**src/rtl/hazard_ctrl.sv**
```systemverilog
// Pipeline hazard controller: stall/bubble, flush, forwarding selects and perf counters.
// Optional macro HAZARD_FWD_EN enables EX/MEM forwarding; undefined, every dependence stalls.
module hazard_ctrl #(
  parameter int unsigned RADDR_W = 5,
  parameter int unsigned CNT_W   = 16
) (
  input  logic               clk,
  input  logic               rst,
  input  logic [RADDR_W-1:0] D_ra,
  input  logic [RADDR_W-1:0] D_rb,
  input  logic               D_use_a,
  input  logic               D_use_b,
  input  logic [RADDR_W-1:0] EX_rd,
  input  logic               EX_we,
  input  logic               EX_ld,
  input  logic [RADDR_W-1:0] MEM_rd,
  input  logic               MEM_we,
  input  logic [RADDR_W-1:0] WB_rd,
  input  logic               WB_we,
  input  logic               EX_taken,
  output logic               F_hold,
  output logic               D_bubble,
  output logic               F_flush,
  output logic               D_flush,
  output logic [1:0]         EX_fwd_a,
  output logic [1:0]         EX_fwd_b,
  output logic [CNT_W-1:0]   stall_cnt,
  output logic [CNT_W-1:0]   flush_cnt
);

  typedef enum logic [1:0] {RUN, STALL, FLUSH} state_e;

  state_e             state_q, state_d;
  logic [CNT_W-1:0]   stall_cnt_q, flush_cnt_q;
  logic               hit_a_ex, hit_b_ex, hit_a_mem, hit_b_mem, hit_a_wb, hit_b_wb;
  logic               masked, stall_req;

`ifdef HAZARD_FWD_EN
  logic [1:0] fwd_a_q, fwd_a_d, fwd_b_q, fwd_b_d;
  logic       quiet;
`else
  logic       unused_ld;
  assign unused_ld = EX_ld;
`endif

  always_comb begin
    hit_a_ex  = D_use_a && EX_we  && (D_ra == EX_rd);
    hit_b_ex  = D_use_b && EX_we  && (D_rb == EX_rd);
    hit_a_mem = D_use_a && MEM_we && (D_ra == MEM_rd);
    hit_b_mem = D_use_b && MEM_we && (D_rb == MEM_rd);
    hit_a_wb  = D_use_a && WB_we  && (D_ra == WB_rd);
    hit_b_wb  = D_use_b && WB_we  && (D_rb == WB_rd);
    // D holds a cleared instruction during FLUSH, so no hazard can exist
    masked    = (state_q == FLUSH);
`ifdef HAZARD_FWD_EN
    stall_req = !masked && (((hit_a_ex || hit_b_ex) && EX_ld) || hit_a_wb || hit_b_wb);
`else
    stall_req = !masked && (hit_a_ex || hit_b_ex || hit_a_mem || hit_b_mem ||
                            hit_a_wb || hit_b_wb);
`endif
    F_flush  = !rst && EX_taken;
    D_flush  = !rst && EX_taken;
    F_hold   = !rst && !EX_taken && stall_req;
    D_bubble = !rst && !EX_taken && stall_req;

    if (EX_taken)       state_d = FLUSH;
    else if (masked)    state_d = RUN;
    else if (stall_req) state_d = STALL;
    else                state_d = RUN;

`ifdef HAZARD_FWD_EN
    quiet   = F_hold || EX_taken || masked;
    fwd_a_d = 2'b00;
    fwd_b_d = 2'b00;
    if (!quiet) begin
      if (hit_a_ex && !EX_ld) fwd_a_d = 2'b01;
      else if (hit_a_mem)     fwd_a_d = 2'b10;
      if (hit_b_ex && !EX_ld) fwd_b_d = 2'b01;
      else if (hit_b_mem)     fwd_b_d = 2'b10;
    end
`endif
  end

  always_ff @(posedge clk) begin
    if (rst) begin
      state_q     <= RUN;
      stall_cnt_q <= '0;
      flush_cnt_q <= '0;
`ifdef HAZARD_FWD_EN
      fwd_a_q     <= '0;
      fwd_b_q     <= '0;
`endif
    end else begin
      state_q <= state_d;
      if (F_hold && (stall_cnt_q != '1))   stall_cnt_q <= stall_cnt_q + 1'b1;
      if (EX_taken && (flush_cnt_q != '1)) flush_cnt_q <= flush_cnt_q + 1'b1;
`ifdef HAZARD_FWD_EN
      fwd_a_q <= fwd_a_d;
      fwd_b_q <= fwd_b_d;
`endif
    end
  end

`ifdef HAZARD_FWD_EN
  assign EX_fwd_a = fwd_a_q;
  assign EX_fwd_b = fwd_b_q;
`else
  assign EX_fwd_a = '0;
  assign EX_fwd_b = '0;
`endif
  assign stall_cnt = stall_cnt_q;
  assign flush_cnt = flush_cnt_q;

endmodule

```
**config.mk**
```make
export PLATFORM = ihp-sg13g2
export DESIGN_NAME = hazard_ctrl
export DESIGN_NICKNAME = d
export VERILOG_FILES = /design/src/rtl/hazard_ctrl.sv
export SDC_FILE = /design/constraint.sdc
export NUM_CORES = 1
export LEC_CHECK = 0
export CELL_PAD_IN_SITES_DETAIL_PLACEMENT = 2
export CELL_PAD_IN_SITES_GLOBAL_PLACEMENT = 2
export CORE_UTILIZATION = 42
export CTS_CLUSTER_SIZE = 5
export DETAILED_ROUTE_END_ITERATION = 8
export DONT_BUFFER_PORTS = 1
export PLACE_DENSITY_LB_ADDON = 0.05
export SLEW_MARGIN = 30
export SYNTH_ARGS = -nofsm -noshare
export SYNTH_HDL_FRONTEND = slang
export SYNTH_SLANG_ARGS = --single-unit
export TNS_END_PERCENT = 1
```
**constraint.sdc**
```tcl
create_clock -name clk -period 2.55 [get_ports clk]
set_input_delay 0.1275 -clock clk [delete_from_list [all_inputs] [get_ports clk]]
set_output_delay 0.1275 -clock clk [all_outputs]
set_load 0.005 [all_outputs]
```
**ihp-sg13g2_excerpts/config.mk**
```make
# Excerpt of ihp-sg13g2/config.mk
# The design's config.mk overrides what is set with ?=.
export DONT_USE_CELLS += \
sg13g2_lgcp_1 \
sg13g2_sighold \
sg13g2_slgcp_1 \
sg13g2_dfrbp_2
export IO_PLACER_V ?= Metal2
export IO_PLACER_H ?= Metal3
export CORE_MARGIN ?= 17.5
export PLACE_DENSITY ?= 0.65
export MIN_ROUTING_LAYER    ?= Metal2
export MAX_ROUTING_LAYER    ?= Metal5
```
**ihp-sg13g2_excerpts/tech.lef**
```lef
# Excerpt of ihp-sg13g2/lef/sg13g2_tech.lef
LAYER Metal2
  TYPE ROUTING ;
  DIRECTION VERTICAL ;
  PITCH 0.48 ;
  WIDTH 0.20 ;
END Metal2
LAYER Metal3
  TYPE ROUTING ;
  DIRECTION HORIZONTAL ;
  PITCH 0.42 ;
  WIDTH 0.20 ;
END Metal3
LAYER Metal4
  TYPE ROUTING ;
  DIRECTION VERTICAL ;
  PITCH 0.48 ;
  WIDTH 0.20 ;
END Metal4
LAYER Metal5
  TYPE ROUTING ;
  DIRECTION HORIZONTAL ;
  PITCH 0.42 ;
  WIDTH 0.20 ;
END Metal5
# Excerpt of ihp-sg13g2/lef/sg13g2_stdcell.lef
SITE CoreSite
  CLASS CORE ;
  SIZE 0.48 BY 3.78 ;
END CoreSite
```
**ihp-sg13g2_excerpts/setRC.tcl**
```tcl
# Excerpt of ihp-sg13g2/setRC.tcl
# Resistance in kohm and capacitance in pF, per um of wire. Final timing uses extracted values instead.
set_layer_rc -layer Metal2 -resistance 2.53519E-03 -capacitance 1.69121E-04
set_layer_rc -layer Metal3 -resistance 1.54329E-03 -capacitance 1.82832E-04
set_layer_rc -layer Metal4 -resistance 6.31424E-04 -capacitance 1.66454E-04
set_layer_rc -layer Metal5 -resistance 6.84051E-04 -capacitance 8.57431E-05
set_wire_rc -signal -resistance 2.07259E-03 -capacitance 1.73072E-04
set_wire_rc -clock -resistance 2.48603E-03 -capacitance 1.44812E-04
```
**ihp-sg13g2_excerpts/cells.lib**
```liberty
/* An excerpt, not the whole library; the values are those that the flow read. It holds, for a
   selection of cell families, the type with the most total area after synthesis (run 1). Some cells
   of the worst setup path after synthesis (run 1) are included. Delay tables are given for some
   arcs of that path, cut to the rows and columns near its slews and loads. Everything else is left
   out. */
/* ihp-sg13g2/lib/sg13g2_stdcell_typ_1p20V_25C.lib */
library (sg13g2_stdcell_typ_1p20V_25C) {
  delay_model : table_lookup;
  capacitive_load_unit (1,pf);
  leakage_power_unit : "1pW";
  time_unit : "1ns";
  voltage_unit : "1V";
  nom_temperature : 25;
  nom_voltage : 1.2;
  operating_conditions (sg13g2_stdcell_typ_1p20V_25C) {
    process : 1;
    temperature : 25;
    voltage : 1.2;
  }
  lu_table_template (TIMING_DELAY_7x7ds1) {
    variable_1 : input_net_transition;
    variable_2 : total_output_net_capacitance;
  }
  cell (sg13g2_and4_1) {
    area : 14.5152;
    pin (X) {
      direction : "output";
      function : "(A*B*C*D)";
      timing () {
        related_pin : "B";
        timing_sense : positive_unate;
        timing_type : combinational;
        cell_rise (TIMING_DELAY_7x7ds1) {
          index_1 ("0.0966, 0.174");
          index_2 ("0.001, 0.0234");
          values ( \
            "0.157046, 0.240545", \
            "0.18056, 0.26552" \
          );
        }
      }
    }
    pin (A) {
      direction : "input";
      capacitance : 0.00236977;
    }
    pin (B) {
      direction : "input";
      capacitance : 0.00249579;
    }
    pin (C) {
      direction : "input";
      capacitance : 0.00249119;
    }
    pin (D) {
      direction : "input";
      capacitance : 0.00249915;
    }
  }
  cell (sg13g2_dfrbpq_1) {
    area : 48.9888;
    cell_leakage_power : 510.516;
    pin (Q) {
      direction : "output";
      function : "IQ";
      timing () {
        related_pin : "CLK";
        timing_sense : non_unate;
        timing_type : rising_edge;
        cell_rise (TIMING_DELAY_7x7ds1) {
          index_1 ("0.0186, 0.0966");
          index_2 ("0.001, 0.0234");
          values ( \
            "0.156312, 0.221556", \
            "0.193883, 0.259702" \
          );
        }
      }
    }
    pin (CLK) {
      direction : "input";
      capacitance : 0.00276968;
    }
    pin (D) {
      direction : "input";
      capacitance : 0.00141962;
    }
    pin (RESET_B) {
      direction : "input";
      capacitance : 0.00508666;
    }
    ff (IQ,IQN) {
      clear : "RESET_B'";
      clocked_on : "CLK";
      next_state : "D";
    }
  }
  cell (sg13g2_nand4_1) {
    area : 10.8864;
    pin (Y) {
      direction : "output";
      function : "!(A*B*C*D)";
      timing () {
        related_pin : "D";
        timing_sense : negative_unate;
        timing_type : combinational;
        cell_fall (TIMING_DELAY_7x7ds1) {
          index_1 ("0.0186, 0.0966");
          index_2 ("0.001, 0.0234, 0.039");
          values ( \
            "0.0829563, 0.26089, 0.383439", \
            "0.108794, 0.289985, 0.412895" \
          );
        }
      }
    }
    pin (A) {
      direction : "input";
      capacitance : 0.00287103;
    }
    pin (B) {
      direction : "input";
      capacitance : 0.00301034;
    }
    pin (C) {
      direction : "input";
      capacitance : 0.00302907;
    }
    pin (D) {
      direction : "input";
      capacitance : 0.00299934;
    }
  }
  cell (sg13g2_nor2_1) {
    area : 7.2576;
    cell_leakage_power : 82.9235;
    pin (Y) {
      direction : "output";
      function : "!(A+B)";
      timing () {
        related_pin : "B";
        timing_sense : negative_unate;
        timing_type : combinational;
        cell_fall (TIMING_DELAY_7x7ds1) {
          index_1 ("0.0186, 0.0966, 0.174, 0.3294");
          index_2 ("0.001, 0.0234");
          values ( \
            "0.0219387, 0.0737406", \
            "0.0431965, 0.119781", \
            "0.0545436, 0.154157", \
            "0.0688692, 0.205559" \
          );
        }
      }
    }
    pin (A) {
      direction : "input";
      capacitance : 0.00304068;
    }
    pin (B) {
      direction : "input";
      capacitance : 0.00291906;
    }
  }
  cell (sg13g2_o21ai_1) {
    area : 9.072;
    pin (Y) {
      direction : "output";
      function : "!((A1+A2)*B1)";
      timing () {
        related_pin : "A1";
        timing_sense : negative_unate;
        timing_type : combinational;
        cell_rise (TIMING_DELAY_7x7ds1) {
          index_1 ("0.174, 0.3294");
          index_2 ("0.001, 0.0234, 0.039");
          values ( \
            "0.113884, 0.283765, 0.391799", \
            "0.14018, 0.334521, 0.447091" \
          );
        }
      }
    }
    pin (A1) {
      direction : "input";
      capacitance : 0.00337155;
    }
    pin (A2) {
      direction : "input";
      capacitance : 0.0033406;
    }
    pin (B1) {
      direction : "input";
      capacitance : 0.00320963;
    }
  }
  cell (sg13g2_xor2_1) {
    area : 14.5152;
    cell_leakage_power : 184.817;
    pin (X) {
      direction : "output";
      function : "(A^B)";
    }
    pin (A) {
      direction : "input";
      capacitance : 0.00574527;
    }
    pin (B) {
      direction : "input";
      capacitance : 0.00513561;
    }
  }
}
```
Cells and area after synthesis (run 1), for the excerpt's cell types.
Cells by type: dfrbpq_1 (count 34, total area 1665.6 um^2); xor2_1 (count 34, total area 493.5 um^2); nor2_1 (count 23, total area 166.9 um^2); nand4_1 (count 13, total area 141.5 um^2); and4_1 (count 5, total area 72.6 um^2); o21ai_1 (count 4, total area 36.3 um^2); other types (20) (count 125, total area 1221.1 um^2); total (count 238, total area 3797.5 um^2).

Worst setup path after synthesis (run 1), arc by arc. No wires, ideal clock.

Path type: register -> register. Launch clock arrival: 0.0000 ns.

Arc by arc: dfrbpq_1 (timing arc CLK to Q, edges rise to rise, input slew 0.0000 ns, fanout 6, load 0.0227 pF, cell delay 0.2104 ns, output arrival 0.2104 ns); and4_1 (timing arc B to X, edges rise to rise, input slew 0.1003 ns, fanout 2, load 0.0063 pF, cell delay 0.1778 ns, output arrival 0.3882 ns); nand4_1 (timing arc D to Y, edges rise to fall, input slew 0.0523 ns, fanout 4, load 0.0124 pF, cell delay 0.1858 ns, output arrival 0.5739 ns); o21ai_1 (timing arc A1 to Y, edges fall to rise, input slew 0.1745 ns, fanout 4, load 0.0138 pF, cell delay 0.2107 ns, output arrival 0.7846 ns); nor2_1 (timing arc B to Y, edges rise to fall, input slew 0.1790 ns, fanout 5, load 0.0165 pF, cell delay 0.1249 ns, output arrival 0.9095 ns); nand4_1 (timing arc D to Y, edges fall to rise, input slew 0.0886 ns, fanout 1, load 0.0052 pF, cell delay 0.0783 ns, output arrival 0.9878 ns); xor2_1 (timing arc B to X, edges rise to rise, input slew 0.0580 ns, fanout 1, load 0.0030 pF, cell delay 0.1022 ns, output arrival 1.0900 ns); nor2_1 (timing arc B to Y, edges rise to fall, input slew 0.0561 ns, fanout 1, load 0.0014 pF, cell delay 0.0334 ns, output arrival 1.1234 ns).

Data arrival time: 1.1234 ns. Data required time: 2.4262 ns. Slack: 1.3028 ns.

==> out/qor.csv, run 1 <==
stage,metric,value,unit
run_status,status,"complete, no violations",
floorplanning,initial_utilization,44.3,%
timing,worst_pin_slew,0.302,ns
clock_tree,ctsHoldBuffers,2,
clock_tree,cts_setup_buffers,0,
floorplanning,taps,0,
setup_path,worst-path-max-fanout,6,
timing,drv_fanout,0,
power,max-vdd-ir-drop,1170,uV
logic_synthesis,synth_cell_type_count,26,
detailed_routing,first_iter_violations,79,
hold_path,hp-class,in2reg,
floorplanning,core-area,8580,um2
placement,io_buffers,0,
detailed_routing,drcViolationCount,0,
clock_tree,clock_latency,0.22,ns
floorplanning,dieWidth,130,um
detailed_routing,wirelength,8.00,mm
clock_tree,cts_resized,0,
global_routing,grt_first_pass_wirelength,12.3,mm
detailed_routing,post_drt_wl_per_cell,28.1,um
setup_path,rrSetupSlack,0.95,ns
setup_path,critical_path_arrival,1.70,ns
global_routing,grt_max_degree,29,
logic_synthesis,synth_seq_cells,34,
detailed_routing,dr.pass1.iters,4,
timing,layout_min_cycle_time,1.60,ns
floorplanning,rows,24,
global_routing,grt_pass1_vias,1815,
job,cap_violations,0,
logic_synthesis,avgSynthCellArea,16.0,um2
setup_path,end_kind,flop,
setup_path,cp-startpoint,flush_cnt[7],
timing,setup_slack,0.953,ns
cells_and_area,nNetsFinal,315,
timing,hold_violations,0,
placement,dp_hpwl,6.12,mm
clock_tree,clk_pin_slew_worst_paths,0.04,ns
detailed_routing,vias,1662,
floorplanning,die_h,130,um
global_routing,antenna_found_initial,0,
logic_synthesis,ys_seq_area_share,43.9,%
floorplanning,die_area,16900,um2
floorplanning,io_pins,74,
cells_and_area,drive_gt1_share,3.86,%
detailed_routing,ant_nets,0,
timing,slew-limit-headroom,87.9,%
placement,post-place-ws,0.957,ns
setup_path,crit-reg2reg-launch,flush_cnt[7],
global_routing,grt_overflow,0,
setup_path,crit_required,2.65,ns
timing,holdWs,0.0206,ns
power,pwr_density_cell,250,nW/um2
clock_tree,cts_max_path_buffers,2,
setup_path,start_kind,flop,
timing,fmax,0.626,GHz
setup_path,r2r_cells,7,
timing,rsz0062_at_grt,no,
global_routing,grt_usage,6.56,%
timing,fin_crit_sh,62.6,%
logic_synthesis,synthCells,238,
setup_path,r2r-end,flush_cnt[10],
logic_synthesis,syn-cell-area,3800,um2
clock_tree,numCtsBuffers,9,
clock_tree,clock_sinks,34,
cells_and_area,final_area,4190,um2
placement,place.gp.congestion,0.520,
logic_synthesis,ys.flop_type,dfrbpq_1,
placement,placed_area,3960,um2
clock_tree,htree_levels,3,
logic_synthesis,yosysWarnings,1,
setup_path,critPathKind,reg2reg,
timing,slew_violations,0,
cells_and_area,syn_to_final_growth,10.3,%
power,power.leakage,0.276,uW
detailed_routing,via_per_inst,5.83,
timing,fin_skew,0.00567,ns
cells_and_area,antenna_cells,0,
clock_tree,clock-root-buffer,buf_4,
clock_tree,cts_tree,done,
timing,setup_viol,0,
timing,fin_tns_setup,0,ns
setup_path,crit_end,flush_cnt[10],
worst max-delay path: stages (launching register included):
cell      delay [ns]
dfrbpq_1        0.26
and4_1          0.23
nand4_1         0.26
o21ai_1         0.30
nor2_1          0.19
nand4_1         0.09
xor2_1          0.11
nor2_1          0.04
how the worst min path moves through the flow:
stage,cells past startpoint,start,slack [ns],endpoint
2_1_floorplan,1,EX_taken,0.22,state_q[1]
3_5_place_dp,1,rst,0.20,flush_cnt[8]
3_3_place_gp,1,rst,0.20,flush_cnt[6]
6_report,2,rst,0.02,flush_cnt[2]
4_1_cts,2,EX_taken,0.01,flush_cnt[0]
5_1_grt,2,rst,0.008,flush_cnt[2]
metrics by stage:
step	instances	util (%)	power, uW
6_report	285	48.8	1050
5_1_grt	285	48.8	1090
4_1_cts	281	48.5	1060
3_5_place_dp	264	46.2	776
3_3_place_gp	264	46.2	776
2_1_floorplan	274	-	777
sequential cells by signal, summed over array words and instances (netlist names):
register and cells:
stall_cnt 16, flush_cnt 16, state_q 2
where the power goes:
part           internal (uW)  switching, uW  total (uW)
Sequential               724           2.54         726
Clock                    136            136         272
Combinational           23.5           26.9        50.4
Total                    884            165        1050
kinds of logic after synthesis:
family                 share of synthesized area, %
AND/OR/NAND/NOR                                23.8
buffers and inverters                          4.78
AO/OA/AOI/OAI                                  8.93
other                                         0.382
multiplexers                                   1.43
flip-flops                                     43.9
XOR/XNOR                                       16.8
cells in the final DEF (no fill, tap or decap), types with 3 or more instances in the layout:
cell type / instances
dfrbpq_1: 34
nand3_1: 16
and4_1: 5
tiehi: 34
and3_1: 3
o21ai_1: 4
nor3_1: 3
tielo: 4
inv_1: 19
nor4_1: 7
buf_1: 6
mux2_1: 3
and2_1: 11
buf_4: 9
a21o_1: 9
nor2b_1: 5
nand4_1: 13
xnor2_1: 10
a21oi_1: 16
nor2_1: 23
xor2_1: 34
nand2_1: 10
cells in the mapped netlist, drive strengths merged (2+ instances only):
cell / n / area share [%]
a21o: 9 / 3.0
a21oi: 18 / 4.6
and2: 11 / 2.6
and3: 3 / 1.0
and4: 5 / 1.9
buf: 12 / 2.9
dfrbpq: 34 / 44
inv: 13 / 1.9
mux2: 3 / 1.4
nand2: 10 / 1.9
nand2b: 2 / 0.48
nand3: 16 / 3.8
nand4: 13 / 3.7
nor2: 23 / 4.4
nor2b: 5 / 1.2
nor3: 3 / 0.72
nor4: 7 / 2.0
o21ai: 4 / 0.96
xnor2: 10 / 3.8
xor2: 34 / 13
per-layer routing:
metal	part of all wire [%]	routed length (um)	track usage, %
Metal5	0	0	0
Metal4	0.81	65	0.0275
Metal2	56	4490	17.0
Metal3	43	3450	10.1
area by class of cell:
cell class	instances	area, um2
Timing Repair Buffer	8	76.2
Clock buffer	9	131
Clock inverter	6	32.7
Inverter	13	70.8
Tie cell	38	276
Fill cell	581	4390
Sequential cell	34	1670
Multi-Input combinational cell	177	1940
(Power assumes the default switching activity.)
==> run 2: changes to the inputs <==
--- a/config.mk
+++ b/config.mk
@@ -5,9 +5,10 @@
 export SDC_FILE = /design/constraint.sdc
 export NUM_CORES = 1
 export LEC_CHECK = 0
+export ABC_AREA = 1
 export CELL_PAD_IN_SITES_DETAIL_PLACEMENT = 2
 export CELL_PAD_IN_SITES_GLOBAL_PLACEMENT = 2
-export CORE_UTILIZATION = 42
+export CORE_UTILIZATION = 34
 export CTS_CLUSTER_SIZE = 5
 export DETAILED_ROUTE_END_ITERATION = 8
 export DONT_BUFFER_PORTS = 1
==> constraint.sdc (replaced) <==
create_clock -name clk -period 1.4 [get_ports clk]
set_input_delay 0.07 -clock clk [delete_from_list [all_inputs] [get_ports clk]]
set_output_delay 0.07 -clock clk [all_outputs]
set_load 0.005 [all_outputs]
==> out/qor.csv, run 2 <==
stage,metric,value,unit
run_status,status,finished with violations,
run_status,violations,setup timing,
setup_path,critical_path_arrival,1.61,ns
logic_synthesis,avgSynthCellArea,13.2,um2
timing,fin_tns_setup,-1.15,ns
logic_synthesis,yosys.area.top_type,dfrbpq_1,
logic_synthesis,synth_top_cells_by_count,"nor2_1, inv_1, nand2_1",
power,pwr_density_cell,399,nW/um2
logic_synthesis,synthSimpleGateAreaFrac,34.5,%
cells_and_area,antenna_cells,0,
floorplanning,taps,0,
global_routing,grtUsagemetal3,9.84,%
detailed_routing,dr.pass1.iters,4,
cells_and_area,fillCellCount,818,
logic_synthesis,synth_compound_area_share,9.08,%
cells_and_area,final_common_cell,buf_1,
setup_path,crit_end,stall_cnt[0],
power,power.leakage,0.411,uW
global_routing,antenna_found_initial,0,
timing,fmax,0.669,GHz
timing,slew-limit-headroom,89.9,%
timing,worst_pin_slew,0.254,ns
timing,setup_viol,16,
timing,fin_crit_sh,107,%
timing,rsz0062_at_grt,yes,
global_routing,grt_overflow,0,
global_routing,use_metal2,17.9,%
clock_tree,htree_levels,3,
hold_path,hp-class,in2reg,
clock_tree,clk_pin_slew_worst_paths,0.04,ns
clock_tree,clock_latency,0.23,ns
setup_path,cpMaxStageDelayCell,dfrbpq_2,
global_routing,grt_usage,6.69,%
logic_synthesis,syn-cell-area,4050,um2
detailed_routing,ant_nets,0,
setup_path,cp_cell_sequence,nand2_2 > nor3_2 > nand4_1 > nor3_2 > nand3_1 > nor3_2 > nand3_1 > buf_4 > nand2_2 > inv_4 > nor2_1 > nor2_1,
setup_path,r2r_cells,12,
placement,place.gp.congestion,0.499,
setup_path,cp_top_family,simple AND/OR/NAND/NOR gates,
clock_tree,numCtsBuffers,9,
floorplanning,rows,28,
logic_synthesis,synth_comb_area_leader,simple AND/OR/NAND/NOR gates,
setup_path,max_stage_delay,0.19,ns
setup_path,start_kind,flop,
cells_and_area,syn_to_final_growth,21.7,%
cells_and_area,instances_no_fill,399,
setup_path,cp-startpoint,stall_cnt[1],
detailed_routing,vias,2145,
floorplanning,io_pins,74,
cells_and_area,nNetsFinal,429,
floorplanning,dieWidth,144,um
logic_synthesis,synth-xor-area-share,6.45,%
setup_path,worstSetupPathDepth,12,
global_routing,grt_max_degree,15,
power,max-vdd-ir-drop,4510,uV
global_routing,grt_first_pass_wirelength,15.5,mm
logic_synthesis,ys_seq_area_share,41.1,%
timing,fin_skew,0.00533,ns
clock_tree,cts_max_path_buffers,2,
cells_and_area,layout_common_cells,"buf_1, inv_1, nor2_1",
global_routing,grt.busiest_layer,Metal2,
global_routing,use_metal4,0.0657,%
setup_path,crit_path_frequent_cell,nor3_2,
logic_synthesis,yosysWarnings,1,
setup_path,end_kind,flop,
detailed_routing,via_per_inst,5.38,
setup_path,crit_required,1.52,ns
floorplanning,die_area,20800,um2
power,seqPwrFrac,67.5,%
floorplanning,core-area,11500,um2
setup_path,cp_num_buf_inv,2,
logic_synthesis,yosys.area.top_type_share,41.1,%
power,switching_share,17.2,%
detailed_routing,wirelength,10.0,mm
setup_path,worst-path-max-fanout,7,
logic_synthesis,synth_cell_type_count,28,
floorplanning,initial_utilization,35.3,%
cells_and_area,drive_gt1_share,14.0,%
timing,layout_min_cycle_time,1.49,ns
placement,io_buffers,0,
global_routing,grt_pass1_vias,2290,
detailed_routing,post_drt_wl_per_cell,25.1,um
logic_synthesis,yosysMostFrequentCell,nor2_1,
logic_synthesis,synth_seq_cells,34,
job,cap_violations,0,
setup_path,crit-reg2reg-launch,stall_cnt[1],
power,p_switching,339,uW
power,intPower,1630,uW
clock_tree,cts_tree,done,
detailed_routing,first_iter_violations,131,
clock_tree,clock_sinks,34,
clock_tree,clock-root-buffer,buf_4,
setup_path,rrSetupSlack,-0.09,ns
setup_path,r2r-end,stall_cnt[0],
placement,dp_hpwl,8.20,mm
timing,slew_violations,0,
logic_synthesis,ys.flop_type,dfrbpq_1,
floorplanning,die_h,144,um
power,combinationalPowerShare,7.0,%
placement,dp.cells,377,
logic_synthesis,synth_mux_area_share,0,%
power,clkPwrFrac,25.5,%
logic_synthesis,synth.area.top_cells,"dfrbpq_1, nor2_1, nand2_1",
timing,drv_fanout,0,
timing,setup_slack,-0.0943,ns
logic_synthesis,synthCells,308,
setup_path,critPathKind,reg2reg,
timing,hold_violations,0,
detailed_routing,drcViolationCount,0,
[run 2: area by class of cell]
| class | count | area, um2 | share of cell area [%] |
|---|---|---|---|
| multi-input combinational | 219 | 2110 | 42.7 |
| clock buffer | 9 | 131 | 2.65 |
| timing repair buffer | 52 | 477 | 9.67 |
| clock inverter | 6 | 32.7 | 0.662 |
| tie | 38 | 276 | 5.59 |
| inverter | 41 | 240 | 4.85 |
| sequential | 34 | 1670 | 33.9 |
[run 2: metal layers]
metal   up-vias  wire [um]
Metal1     1171          -
Metal2      953       5750
Metal3       21       4150
Metal4        0        123
Metal5        -          0
[run 2: power by group through the flow]
stage / Clock (uW) / Sequential (uW) / Combinational, uW
finish: 503 / 1330 / 138
global route: 573 / 1330 / 157
CTS: 524 / 1330 / 131
detailed placement: 0 / 1340 / 123
floorplan: 0 / 1350 / 92.8
global placement: 0 / 1340 / 119
[run 2: logic make-up (layout without fill, tap and decap cells)]
| kind of cell | count (synthesis) | count (layout) |
|---|---|---|
| AOI/OAI and AO/OA | 36 | 36 |
| and+or+nand+nor | 165 | 165 |
| DFF | 34 | 34 |
| other | 2 | 38 |
| xor gates and xnor gates | 18 | 18 |
| buffers and inverters | 53 | 108 |
[run 2: worst min-delay path by stage]
stage / to / start / cells past startpoint
detailed placement: flush_cnt[0] / rst / 1
floorplan: flush_cnt[1] / rst / 1
finish: state_q[0] / rst / 3
global placement: flush_cnt[1] / rst / 1
global route: state_q[0] / rst / 3
CTS: state_q[0] / rst / 3
[run 2: per-stage QoR]
step	setup slack, ns	hold WS, ns	power (uW)	utilization [%]	instance area (um2)
after global routing	-0.260	0.0273	2060	43.0	4930
after floorplan	-0.0828	0.129	1440	-	4310
after global placement	-0.0408	0.144	1460	39.9	4580
after CTS	-0.113	0.0206	1980	41.8	4800
after detailed placement	-0.0936	0.145	1470	39.9	4580
final	-0.0943	0.0228	1970	43.0	4930
[run 2: what timing repair did]
item | 4_1_cts | 5_1_grt
resized for setup | 3 | 26
setup endpoints to repair | 29 | 31
hold endpoints to repair | 14 | 0
pin swaps | 0 | 7
hold buffers | 2 | 0
setup buffers | 0 | 3
[run 2: worst register-to-register path: stages, from the launching register on]
cell and delay [ns]:
dfrbpq_2 0.19, nand2_2 0.06, nor3_2 0.10, nand4_1 0.18, nor3_2 0.16, nand3_1 0.14
nor3_2 0.10, nand3_1 0.09, buf_4 0.12, nand2_2 0.09, inv_4 0.05, nor2_1 0.07
nor2_1 0.05
==> run 3: changes to the inputs <==
--- a/config.mk
+++ b/config.mk
@@ -12,7 +12,8 @@
 export CTS_CLUSTER_SIZE = 5
 export DETAILED_ROUTE_END_ITERATION = 8
 export DONT_BUFFER_PORTS = 1
-export PLACE_DENSITY_LB_ADDON = 0.05
+export MAX_ROUTING_LAYER = Metal4
+export PLACE_DENSITY = 0.85
 export SLEW_MARGIN = 30
 export SYNTH_ARGS = -nofsm -noshare
 export SYNTH_HDL_FRONTEND = slang
==> out/qor.csv, run 3 (same netlist as run 2, synthesis figures left out) <==
stage,metric,value,unit
setup_path,critPathKind,reg2reg,
clock_tree,htree_levels,3,
floorplanning,rows,28,
setup_path,cpMaxStageDelayCell,nand4_1,
setup_path,crit-reg2reg-launch,stall_cnt[1],
global_routing,grt_pass1_vias,2358,
hold_path,hold_start,rst,
global_routing,grt_overflow,0,
placement,io_buffers,0,
timing,hold_violations,0,
setup_path,worst-path-max-fanout,2,
power,switching_share,17.2,%
floorplanning,initial_utilization,35.3,%
detailed_routing,ant_nets,0,
power,intPower,1630,uW
global_routing,antenna_found_initial,0,
timing,fin_crit_sh,110,%
setup_path,cp_num_buf_inv,3,
detailed_routing,first_iter_violations,131,
detailed_routing,post_drt_wl_per_cell,26.2,um
placement,placed_area,4550,um2
cells_and_area,antenna_cells,0,
detailed_routing,wirelength,10.4,mm
setup_path,critical_path_arrival,1.64,ns
setup_path,crit_required,1.50,ns
clock_tree,clk_pin_slew_worst_paths,0.04,ns
timing,rsz0062_at_grt,yes,
hold_path,hp-class,in2reg,
power,max-vdd-ir-drop,4300,uV
job,cap_violations,0,
clock_tree,cts_tree,done,
setup_path,r2r-end,stall_cnt[12],
detailed_routing,drcViolationCount,0,
clock_tree,clock_latency,0.23,ns
setup_path,start_kind,flop,
timing,layout_min_cycle_time,1.54,ns
floorplanning,die_area,20800,um2
clock_tree,clock-root-buffer,buf_4,
timing,slew-limit-headroom,89.5,%
placement,place.gp.congestion,0.597,
power,p_switching,338,uW
setup_path,cp_cell_sequence,nand2_2 > nor3_2 > nand4_1 > nor3_2 > nand3_1 > buf_1 > buf_1 > buf_2 > nor2_2 > xnor2_1 > nand3_1 > a21oi_1,
power,power.leakage,0.413,uW
timing,setup_viol,19,
cells_and_area,nNetsFinal,428,
cells_and_area,drive_gt1_share,14.8,%
cells_and_area,final_common_cell,inv_1,
power,combinationalPowerShare,7.1,%
setup_path,cp_top_family,simple AND/OR/NAND/NOR gates,
floorplanning,die_h,144,um
run_status,violations,setup timing,
timing,fmax,0.648,GHz
timing,fin_tns_setup,-1.86,ns
clock_tree,numCtsBuffers,9,
cells_and_area,layout_common_cells,"inv_1, nor2_1, buf_1",
hold_path,min_to,flush_cnt[2],
detailed_routing,via_per_inst,5.46,
setup_path,end_kind,flop,
detailed_routing,vias,2174,
global_routing,grt_max_degree,15,
global_routing,grt_usage,9.53,%
timing,worst_pin_slew,0.264,ns
power,seqPwrFrac,67.5,%
setup_path,max_stage_delay,0.21,ns
floorplanning,dieWidth,144,um
setup_path,rrSetupSlack,-0.14,ns
run_status,status,finished with violations,
placement,dp_hpwl,8.27,mm
global_routing,grt_first_pass_wirelength,16.2,mm
detailed_routing,dr.pass1.iters,4,
timing,slew_violations,0,
power,pwr_density_cell,401,nW/um2
cells_and_area,syn_to_final_growth,21.2,%
cells_and_area,final_area,4910,um2
timing,setup_slack,-0.142,ns
floorplanning,core-area,11500,um2
floorplanning,taps,0,
hold_path,min_path_cells,3,
power,clkPwrFrac,25.5,%
setup_path,r2r_cells,12,
timing,drv_fanout,0,
timing,fin_skew,0.00280,ns
floorplanning,io_pins,74,
setup_path,worstSetupPathDepth,12,
clock_tree,clock_sinks,34,
clock_tree,cts_max_path_buffers,2,
-- run 3: cell types whose count changed in the layout (fill, tap and decap cells not counted), moves of 2 or more --
cell     delta
a21oi_1     +2
buf_2       +5
buf_1       -5
nor2b_1     -3
nor2b_2     +3
a21oi_2     -2
-- run 3: worst max-delay path by stage --
stage	slack (ns)	start	endpoint
2_1_floorplan	-0.08	stall_cnt[0]	stall_cnt[5]
3_3_place_gp	-0.02	stall_cnt[2]	stall_cnt[7]
3_5_place_dp	-0.12	stall_cnt[2]	stall_cnt[14]
4_1_cts	-0.08	stall_cnt[1]	stall_cnt[0]
5_1_grt	-0.30	stall_cnt[1]	stall_cnt[14]
6_report	-0.14	stall_cnt[1]	stall_cnt[12]
-- run 3: area by class of cell --
type                    count  area [um2]
clock inverters             6        32.7
fillers                   818        6570
flip-flops and latches     34        1670
tie cells                  38         276
repair buffers             51         463
multi-input cells         219        2110
clock buffers               9         131
inverters                  41         234
-- run 3: worst register-to-register path, delay by kind of cell (launching register included) --
kind,cells,stage delay [ns]
and+or+nand+nor,7,0.80
buffers and inverters,3,0.26
DFF,1,0.19
xor gates and xnor gates,1,0.10
AOI/OAI and AO/OA,1,0.07
-- run 3: metrics by stage --
stage	utilization (%)	hold WS, ns	total power (uW)	instances	setup slack (ns)
final	42.8	0.0287	1970	398	-0.142
after global routing	42.8	0.0507	2050	398	-0.303
after CTS	41.8	0.0404	1980	393	-0.0789
after detailed placement	39.6	0.142	1470	373	-0.115
after global placement	39.6	0.140	1460	373	-0.0207
after floorplan	-	0.129	1440	344	-0.0828
-- run 3: routing by layer --
layer | wire length [um] | GRT usage (%) | part of all wire, % | vias up
Metal1 | - | - | - | 1160
Metal2 | 6360 | 19.3 | 61 | 989
Metal3 | 3900 | 9.29 | 37 | 25
Metal4 | 165 | 0.131 | 1.6 | 0
Metal5 | 0 | - | 0 | -
-- run 3: what timing repair did --
action / in CTS / in global routing
setup endpoints to repair: 31 / 33
hold buffers: 2 / 0
resized for setup: 10 / 20
setup buffers: 3 / 3
pin swaps: 4 / 6
endpoints found under the hold margin: 14 / 0
-- run 3: power groups by stage --
stage	Combinational [uW]	Clock (uW)	Sequential, uW
after floorplan	92.8	0	1350
after global placement	116	0	1340
after detailed placement	123	0	1340
after CTS	132	522	1330
after global routing	159	570	1330
final	140	501	1330
